File: src/rtl/sub_serial.sv
// Bit-serial subtractor: out = (a^A_MASK) - (b^B_MASK), LSB first, after DELAY wait cycles.
// Define SUB_SERIAL_SAT_EN to saturate the result to zero on underflow.
module sub_serial #(
  parameter int unsigned      WIDTH  = 8,
  parameter int unsigned      DELAY  = 3,
  parameter logic [WIDTH-1:0] A_MASK = '0,
  parameter logic [WIDTH-1:0] B_MASK = '0
) (
  input  logic             clk,
  input  logic             rst_n,
  input  logic             en,
  input  logic [WIDTH-1:0] a,
  input  logic [WIDTH-1:0] b,
  output logic [WIDTH-1:0] out,
  output logic             borrow_out,
  output logic             busy,
  output logic             done
);

  localparam int unsigned CW = $clog2(WIDTH);
  localparam int unsigned DW = (DELAY > 1) ? $clog2(DELAY) : 1;
  localparam logic [CW-1:0] CLAST = CW'(WIDTH - 1);
  localparam logic [DW-1:0] DLAST = DW'((DELAY > 0) ? DELAY - 1 : 0);

  typedef enum logic [1:0] {
    S_IDLE,
    S_WAIT,
    S_SUB,
    S_DONE
  } state_t;

  state_t           state;
  logic [WIDTH-1:0] a_reg;
  logic [WIDTH-1:0] b_reg;
  logic [CW-1:0]    count;
  logic [DW-1:0]    dcount;
  logic             borrow;

  logic a_bit;
  logic b_bit;
  logic diff_bit;
  logic next_borrow;

  always_comb begin
    a_bit       = a_reg[0];
    b_bit       = b_reg[0];
    diff_bit    = a_bit ^ b_bit ^ borrow;
    next_borrow = (~a_bit & b_bit) | (~(a_bit ^ b_bit) & borrow);
  end

  always_ff @(posedge clk or negedge rst_n) begin
    if (!rst_n) begin
      state  <= S_IDLE;
      a_reg  <= '0;
      b_reg  <= '0;
      out    <= '0;
      count  <= '0;
      dcount <= '0;
      borrow <= 1'b0;
    end else begin
      case (state)
        S_IDLE: begin
          if (en) begin
            a_reg  <= a ^ A_MASK;
            b_reg  <= b ^ B_MASK;
            out    <= '0;
            borrow <= 1'b0;
            count  <= '0;
            dcount <= '0;
            state  <= (DELAY > 0) ? S_WAIT : S_SUB;
          end
        end
        S_WAIT: begin
          dcount <= dcount + 1'b1;
          if (dcount == DLAST) state <= S_SUB;
        end
        S_SUB: begin
          borrow <= next_borrow;
          out    <= {diff_bit, out[WIDTH-1:1]};
          a_reg  <= a_reg >> 1;
          b_reg  <= b_reg >> 1;
          count  <= count + 1'b1;
          if (count == CLAST) begin
            state <= S_DONE;
`ifdef SUB_SERIAL_SAT_EN
            // Final borrow set means underflow: clamp instead of wrapping.
            if (next_borrow) out <= '0;
`endif
          end
        end
        S_DONE: begin
          if (en) state <= S_IDLE;
        end
        default: state <= S_IDLE;
      endcase
    end
  end

  assign borrow_out = (state == S_DONE) & borrow;
  assign busy       = (state == S_WAIT) | (state == S_SUB);
  assign done       = (state == S_DONE);

endmodule

File: config.mk
export PLATFORM = ihp-sg13g2
export DESIGN_NAME = sub_serial
export DESIGN_NICKNAME = d
export VERILOG_FILES = /design/src/rtl/sub_serial.sv
export SDC_FILE = /design/constraint.sdc
export NUM_CORES = 1
export LEC_CHECK = 0
export BUFFER_PORTS_ARGS = -buffer_cell sg13g2_buf_2
export CORE_ASPECT_RATIO = 0.6
export CORE_UTILIZATION = 30
export CTS_CLUSTER_SIZE = 6
export DETAILED_ROUTE_END_ITERATION = 16
export GPL_TIMING_DRIVEN = 0
export PLACE_DENSITY_LB_ADDON = 0.15
export SYNTH_ARGS = -nofsm -noshare
export SYNTH_HDL_FRONTEND = slang
export SYNTH_SLANG_ARGS = --single-unit
File: constraint.sdc
create_clock -name clk -period 0.8 [get_ports clk]
set_input_delay 0.24 -clock clk [delete_from_list [all_inputs] [get_ports clk]]
set_output_delay 0.24 -clock clk [all_outputs]
set_load 0.01 [all_outputs]
==> results of run 1 <==
routing by layer:
| metal | GRT usage, % | share of wire (%) | up-vias |
|---|---|---|---|
| Metal5 | 0 | 0 | - |
| Metal4 | 0.209 | 2.5 | 0 |
| Metal3 | 9.54 | 48 | 24 |
| Metal2 | 12.4 | 50 | 642 |
| Metal1 | - | - | 742 |
cell usage after synthesis:
library cell | number | area share (%)
dfrbpq_1 | 32 | 56
o21ai_1 | 29 | 9.3
a22oi_1 | 25 | 9.6
nand2_1 | 20 | 5.2
nor2b_1 | 13 | 4.2
inv_1 | 10 | 1.9
buf_8 | 5 | 4.2
nand2b_1 | 5 | 1.6
buf_2 | 3 | 0.97
nor2_1 | 3 | 0.77
a21o_1 | 2 | 0.90
a21oi_1 | 2 | 0.64
and2_1 | 2 | 0.64
buf_4 | 2 | 1.0
xnor2_1 | 2 | 1.0
and4_1 | 1 | 0.52
buf_1 | 1 | 0.26
inv_4 | 1 | 0.39
nand2_2 | 1 | 0.39
nand3_1 | 1 | 0.32
nor2b_2 | 1 | 0.45
metrics by stage:
| stage | TNS [ps] | cell area, sq um | worst slack, ps | cells | hold WS [ps] |
|---|---|---|---|---|---|
| after global routing | -8440 | 4200 | -459 | 240 | 230 |
| after CTS | -6560 | 3830 | -411 | 238 | 223 |
| after floorplan | -2.66 | 2860 | -2.66 | 161 | 263 |
| final | -6440 | 4200 | -396 | 240 | 233 |
| after detailed placement | -12600 | 3230 | -580 | 205 | 279 |
| after global placement | -5120 | 3120 | -124 | 190 | 273 |
power groups by stage:
stage | clock, mW | combinational [mW] | sequential, mW
6_report | 0.927 | 3.70 | 3.30
3_5_place_dp | 0 | 1.94 | 3.29
2_1_floorplan | 0 | 1.36 | 3.22
5_1_grt | 1.00 | 3.97 | 3.34
3_3_place_gp | 0 | 1.78 | 3.26
4_1_cts | 0.934 | 2.89 | 3.25
final cells by class:
cell class              count  area (sq um)
fillers                   536          4760
inverters                  11          65.3
plain buffers              10           269
repair buffers             64          1030
flip-flops and latches     32          1580
clock buffers              16           181
multi-input cells         107          1070
final timing paths:
check,startpoint,endpoint,slack [ps],depth (start not counted)
max in group asynchronous,rst_n,a_reg[6]$_DFFE_PN0P_,90,3
max reg2reg,state[1]$_DFFE_PN0P_,a_reg[2]$_DFFE_PN0P_,-260,10
min in group asynchronous,rst_n,out[7]$_DFFE_PN0P_,390,2
min,a[7],a_reg[7]$_DFFE_PN0P_,230,3
max,state[1]$_DFFE_PN0P_,busy,-400,7
min reg2reg,a_reg[6]$_DFFE_PN0P_,a_reg[6]$_DFFE_PN0P_,290,2
cell families (layout without fill, tap and decap cells):
kind of cell | count (synthesis) | after routing
buffers and inverters | 22 | 101
AOI/OAI and AO/OA | 58 | 58
DFF | 32 | 32
xor gates and xnor gates | 2 | 2
and+or+nand+nor | 47 | 47
critical path: stages, from the launching register on:
cell,delay (ps)
dfrbpq_2,200
buf_8,80
buf_16,80
buf_16,70
buf_16,70
nand2b_2,120
nand2_2,50
buf_8,70
timing repair:
action                                  in CTS  in global routing
hold endpoints to repair                     0                  0
hold buffers                                 0                  0
setup buffers                               23                  6
gates resized for setup                     37                 48
pin swaps                                    6                 17
endpoints found under the setup margin      33                 42
cells in the final DEF (no fill, tap or decap), types with 2 or more instances in the layout:
cell | synthesis | routed
xnor2_1 | 2 | 2
inv_1 | 10 | 10
nand2b_1 | 5 | 4
buf_2 | 3 | 31
buf_16 | 0 | 13
buf_1 | 1 | 22
a22oi_1 | 25 | 25
a21o_1 | 2 | 2
o21ai_1 | 29 | 29
nand2_2 | 1 | 16
buf_8 | 5 | 11
nor2b_2 | 1 | 2
nor2b_1 | 13 | 12
nand2_1 | 20 | 5
dfrbpq_1 | 32 | 23
buf_4 | 2 | 13
nor2_1 | 3 | 2
a21oi_1 | 2 | 2
and2_1 | 2 | 2
dfrbpq_2 | 0 | 9
==> flow_summary.toml, run 1 <==
[logic_synthesis]
synth_comb_area_leader = "compound AO/OA/AOI/OAI gates"
synth-seq-area-share_pct = 55.7
synth-simple-area-share_pct = 14.0
syn_area_per_cell_sq_um = 17.5
syn_inst = 161
synth_cell_type_count = 21
synth-seq-cells = 32
synthesis.nets = 180
synth_compound_area_share_pct = 20.5
yosys_warnings = 1
netlist_area_sq_um = 2820
synthMuxAreaShare_pct = 0
synthXorXnorAreaFrac_pct = 1.03

[sta]
drv_fanout = 0
timing.fmax_mhz = 836
finalSetupViolCount = 33
grt_setup_unrepaired = "true"
worst_slew_pin_slew_ps = 249
fin_ws_ps = -396
slew_violations = 0
period_share_pct = 150
timing.final.hold_violations = 0
finalCriticalPeriod_ps = 1200
slew_headroom_pct = 90.1
finalClockSkew_ps = 8.04

[pwr]
combPwrFrac_pct = 46.7
pwr-share-clk_pct = 11.7
fin_total_pwr_mw = 7.93
vdd_drop_max_mv = 22.5
seq_power_share_pct = 41.6
leakage_nw = 334
p_switching_mw = 2.11
p_per_area_nw_per_um2 = 1890
sw_frac_of_total_pct = 26.6
internal_power_mw = 5.81

[grt]
grt_antenna_before_repair = 0
grt_use_total_pct = 5.45
first_global_vias = 1542
gr-total-overflow = 0
grt_pass1_wl_um = 10400
grt_max_degree = 9

[layout]
fin_util_pct = 46.8
syn_to_final_growth_pct = 49.0
n_antenna_cell = 0
drive_above_1_share_pct = 40.8
fin_nets = 254

[floorplan]
die_y_um = 110
dieArea_sq_um = 17600
rows = 19
initial_core_util_pct = 31.4
pin_count = 30
core_area_sq_um = 8960
tap_cells = 0
die_w_um = 160

[clock_network]
clk_pin_slew_ps = 40
cts_made_buffers = 9
clk_path_buf_depth = 2
ctsRootBufferMaster = "buf_4"
cts.sinks = 32
cts_tree = "built"
cts_max_level = 3
clk_latency_ps = 230

[routing]
dr_wl_metal4_um = 168
wl_per_cell_um = 28.4
ant_nets = 0
drcViolationCount = 0
first_pass_iters = 4
wl_metal3_um = 3260
via_per_inst = 5.87
metal2_length_um = 3390
vias = 1408
first_iter_violations = 75
drt_wl_total_um = 6830

[critical_path]
worstSetupPathType = "flip-flop to primary output"
required_ps = 560
startpoint_type = "flip-flop"
critPathMaxFanout = 4
cp-end-kind = "primary output"
crit_arrival_ps = 960

[place]
port_buffers = 29
gp_congestion = 0.482
dp_hpwl_um = 4760

[outcome]
violations = "setup timing"
status = "finished with violations"

[job]
drv_cap = 0

[worst_hold_path]
hp-class = "primary input to flip-flop"
(Power assumes the default switching activity.)
==> run 2, diff against run 1 <==
CAP_MARGIN = 20   (was default)
SKIP_LAST_GASP = 1   (was default)
==> flow_summary.toml, run 2 (synthesis gave the netlist of run 1 again) <==
[layout]
fillCellCount = 535
syn_to_final_growth_pct = 48.9
drive_above_1_share_pct = 40.4
final_common_cell = "buf_2"
n_antenna_cell = 0
final_cell_mix = "buf_2, o21ai_1, a22oi_1, dfrbpq_1, buf_1"
fin_nets = 254
stdcell_area_sq_um = 4190

[pwr]
leakage_nw = 335
fin_total_pwr_mw = 7.91
p_per_area_nw_per_um2 = 1890
vdd_drop_max_mv = 22.5

[clock_network]
cts_tree = "built"
cts.sinks = 32
ctsRootBufferMaster = "buf_4"
clk_latency_ps = 230
cts_made_buffers = 9
cts_hold_buffers = 0
cts_max_level = 3
clk_pin_slew_ps = 40
clk_path_buf_depth = 2

[place]
dp_hpwl_um = 4760
port_buffers = 29
gp_congestion = 0.482
place_area_sq_um = 3230

[floorplan]
die_w_um = 160
core_area_sq_um = 8960
initial_core_util_pct = 31.4
pin_count = 30
die_y_um = 110
rows = 19
tap_cells = 0
dieArea_sq_um = 17600

[routing]
ant_nets = 0
metal2_length_um = 3410
via_per_inst = 5.84
wl_metal3_um = 3260
first_iter_violations = 66
drt_wl_total_um = 6780
wl_per_cell_um = 28.3
first_pass_iters = 4
drcViolationCount = 0
vias = 1402
dr_wl_metal4_um = 107

[sta]
fin_ws_ps = -398
worst_slew_pin_slew_ps = 254
drv_fanout = 0
tns_ps = -6450
grt_setup_unrepaired = "true"
finalClockSkew_ps = 8.02
slew_headroom_pct = 89.9
finalCriticalPeriod_ps = 1200
slew_violations = 0
finalSetupViolCount = 33
period_share_pct = 150
timing.fmax_mhz = 835
timing.final.hold_violations = 0

[outcome]
violations = "setup timing"
status = "finished with violations"

[grt]
gr-total-overflow = 0
first_global_vias = 1550
grt_pass1_wl_um = 10500
grt_antenna_before_repair = 0
grt_max_degree = 9
grt_use_total_pct = 5.48

[critical_path]
critPathMaxFanout = 4
worst_r2r_endpoint = "a_reg[2]$_DFFE_PN0P_"
r2r_cells = 10
r2r_start = "state[1]$_DFFE_PN0P_"
worstSetupPathType = "flip-flop to primary output"
crit_end = "busy"
required_ps = 560
startpoint_type = "flip-flop"
crit_arrival_ps = 960
cp-end-kind = "primary output"
cp-startpoint = "state[1]$_DFFE_PN0P_"
r2r_slack_ps = -260

[worst_hold_path]
hp-class = "primary input to flip-flop"

[job]
drv_cap = 0
run 2: changes by cell type in the layout (fill, tap and decap cells not counted):
cell	before	now
nor2b_1	12	13
nor2b_2	2	1
run 2: worst max-delay path, cell delays in order (launching register included):
cell      delay [ps]
dfrbpq_2         190
buf_8             80
buf_16            70
buf_16            70
buf_16            70
nand2b_2         120
nand2_2           60
buf_8             80
run 2: worst min path at each step:
stage | start | endpoint | slack (ps) | cells past startpoint
after floorplan | a_reg[1]$_DFFE_PN0P_ | a_reg[1]$_DFFE_PN0P_ | 260 | 2
after global placement | b_reg[5]$_DFFE_PN0P_ | b_reg[5]$_DFFE_PN0P_ | 270 | 2
after detailed placement | a_reg[6]$_DFFE_PN0P_ | a_reg[6]$_DFFE_PN0P_ | 280 | 2
after CTS | a[7] | a_reg[7]$_DFFE_PN0P_ | 220 | 3
after global routing | a[7] | a_reg[7]$_DFFE_PN0P_ | 230 | 3
final | a[7] | a_reg[7]$_DFFE_PN0P_ | 240 | 3
run 2: cell type report:
class | instances | area, sq um | share of cell area [%]
buffer | 10 | 269 | 6.40
clock buffer | 16 | 181 | 4.33
inverter | 11 | 65.3 | 1.56
multi-input combinational | 107 | 1070 | 25.4
sequential | 32 | 1580 | 37.8
timing repair buffer | 64 | 1030 | 24.5
run 2: metrics by stage:
stage / utilization [%] / hold WS, ps / std cells / setup WS [ps]
2_1_floorplan: - / 263 / 161 / -2.66
3_3_place_gp: 34.8 / 273 / 190 / -124
3_5_place_dp: 36.0 / 279 / 205 / -580
4_1_cts: 42.8 / 223 / 238 / -411
5_1_grt: 46.8 / 230 / 240 / -458
6_report: 46.8 / 235 / 240 / -398
run 2: layer usage:
metal   GRT usage [%]  up-vias  part of all wire [%]
Metal1              -      744                     -
Metal4          0.156        4                   1.6
Metal3           9.60       27                    48
Metal5              0        -                  0.10
Metal2           12.5      627                    50
run 2: what timing repair did:
action | CTS | global route
setup endpoints to repair | 33 | 42
pin swaps | 5 | 15
setup buffers | 23 | 6
resized for setup | 36 | 47
run 2: report_power, final:
group / switching (mW) / total, mW / internal [mW]
clock: 0.413 / 0.923 / 0.509
combinational: 1.38 / 3.69 / 2.31
sequential: 0.310 / 3.30 / 2.99
total: 2.10 / 7.91 / 5.81
==> run 3, diff against run 2 <==
--- a/config.mk
+++ b/config.mk
@@ -10,5 +10,4 @@
 export CORE_ASPECT_RATIO = 0.6
 export CORE_UTILIZATION = 30
-export CTS_CLUSTER_SIZE = 6
 export DETAILED_ROUTE_END_ITERATION = 16
 export GPL_TIMING_DRIVEN = 0
==> constraint.sdc (replaced) <==
create_clock -name clk -period 0.8 [get_ports clk]
set_input_delay 0.08 -clock clk [delete_from_list [all_inputs] [get_ports clk]]
set_output_delay 0.08 -clock clk [all_outputs]
set_load 0.01 [all_outputs]
==> flow_summary.toml, run 3 (synthesis gave the netlist of run 1 again) <==
[sta]
grt_setup_unrepaired = "true"
finalClockSkew_ps = 5.97
worst_slew_pin_slew_ps = 243
slew_headroom_pct = 90.3
timing.fmax_mhz = 965
finalCriticalPeriod_ps = 1040
finalSetupViolCount = 33
fin_ws_ps = -236
timing.final.hold_violations = 0
slew_violations = 0
period_share_pct = 130
drv_fanout = 0

[layout]
final_cell_count_no_fill = 231
drive_above_1_share_pct = 37.2
final_cell_mix = "buf_2, dfrbpq_1, o21ai_1, a22oi_1, buf_1"
n_antenna_cell = 0
stdcell_area_sq_um = 3890
final_common_cell = "buf_2"
fillCellCount = 551
syn_to_final_growth_pct = 38.0
fin_util_pct = 43.4
fin_nets = 252

[pwr]
p_per_area_nw_per_um2 = 1840
vdd_drop_max_mv = 44.0
leakage_nw = 348

[outcome]
status = "finished with violations"
violations = "setup timing"

[critical_path]
crit_arrival_ps = 960
startpoint_type = "flip-flop"
cp-end-kind = "primary output"
r2r_slack_ps = -170
critPathMaxFanout = 3
worst_r2r_endpoint = "b_reg[5]$_DFFE_PN0P_"
r2r_cells = 8
worstSetupPathType = "flip-flop to primary output"
required_ps = 720
r2r_start = "state[1]$_DFFE_PN0P_"

[floorplan]
tap_cells = 0
rows = 19
die_w_um = 160
core_area_sq_um = 8960
die_y_um = 110
pin_count = 30
initial_core_util_pct = 31.4
dieArea_sq_um = 17600

[grt]
grt_pass1_wl_um = 10000
first_global_vias = 1496
grt_busiest_layer = "Metal2"
grt_use_total_pct = 5.23
gr-total-overflow = 0
grt_max_degree = 9
use_metal3_pct = 9.34
grt_use_metal2_pct = 11.8
grt_antenna_before_repair = 0
use_metal4_pct = 0

[place]
gp_congestion = 0.495
dp_hpwl_um = 4640
place_area_sq_um = 3190
dp_cells = 205
port_buffers = 29
pre_cts_ws_ps = -467

[routing]
ant_nets = 0
first_pass_iters = 4
drt_wl_total_um = 6350
vias = 1366
wl_per_cell_um = 27.5
via_per_inst = 5.91
first_iter_violations = 61
drcViolationCount = 0

[job]
drv_cap = 0

[worst_hold_path]
hp-class = "primary input to flip-flop"
whs_path_depth = 3
hold-path-endpoint = "a_reg[7]$_DFFE_PN0P_"
hold_start = "a[7]"

[clock_network]
clk_pin_slew_ps = 40
cts.sinks = 32
cts_hold_buffers = 0
ctsRootBufferMaster = "buf_4"
cts_made_buffers = 9
clk_latency_ps = 220
cts_max_level = 3
cts_tree = "built"
clk_path_buf_depth = 2
==> run 3: changes by cell type in the layout (fill, tap and decap cells not counted), moves of 2 or more <==
cell / before / now
dfrbpq_2: 9 / 2
buf_4: 13 / 11
dfrbpq_1: 23 / 30
buf_1: 22 / 17
buf_16: 13 / 8
buf_2: 31 / 36
buf_8: 11 / 9
==> run 3: critical path, cell delays in order, from the launching register on <==
cell	delay [ps]
dfrbpq_2	200
buf_8	80
buf_16	70
buf_16	60
buf_16	60
and2_1	100
and2_1	90
buf_2	80
==> run 3: worst max-delay path by stage <==
stage	from	end	slack, ps	depth (start not counted)
floorplan	state[0]$_DFFE_PN0P_	a_reg[0]$_DFFE_PN0P_	60	6
global placement	state[0]$_DFFE_PN0P_	b_reg[6]$_DFFE_PN0P_	-20	6
detailed placement	state[1]$_DFFE_PN0P_	busy	-470	7
CTS	state[1]$_DFFE_PN0P_	busy	-250	7
global route	state[1]$_DFFE_PN0P_	borrow_out	-320	7
finish	state[1]$_DFFE_PN0P_	borrow_out	-240	7
==> run 3: report_power, final <==
group          internal [mW]  switching [mW]
combinational           1.81            1.27
clock                  0.411           0.377
sequential              2.98           0.283
==> run 3: through the flow <==
step                setup TNS (ps)  power, mW  hold WS (ps)
finish                       -4560       7.14          79.0
global route                 -6700       7.53          70.3
CTS                          -4420       6.66          67.9
detailed placement           -9650       5.11           278
global placement              -385       4.93           272
floorplan                        0       4.47           177
==> run 3: what timing repair did <==
action                                  4_1_cts  5_1_grt
pin swaps                                     2       13
setup buffers                                12        7
gates cloned                                  0        0
endpoints found under the setup margin       33       35
resized for setup                            37       28
==> run 3: cell type report <==
class,instances,area (sq um),area share (%)
multi-input cells,107,1070,27.4
flip-flops and latches,32,1570,40.4
repair buffers,62,829,21.3
plain buffers,10,225,5.79
inverters,11,65.3,1.68
clock buffers,9,131,3.36
==> run 3: per-layer routing <==
layer	up-vias	wire length, um
Metal3	10	3040
Metal4	2	15
Metal5	-	37
Metal1	725	-
Metal2	629	3260
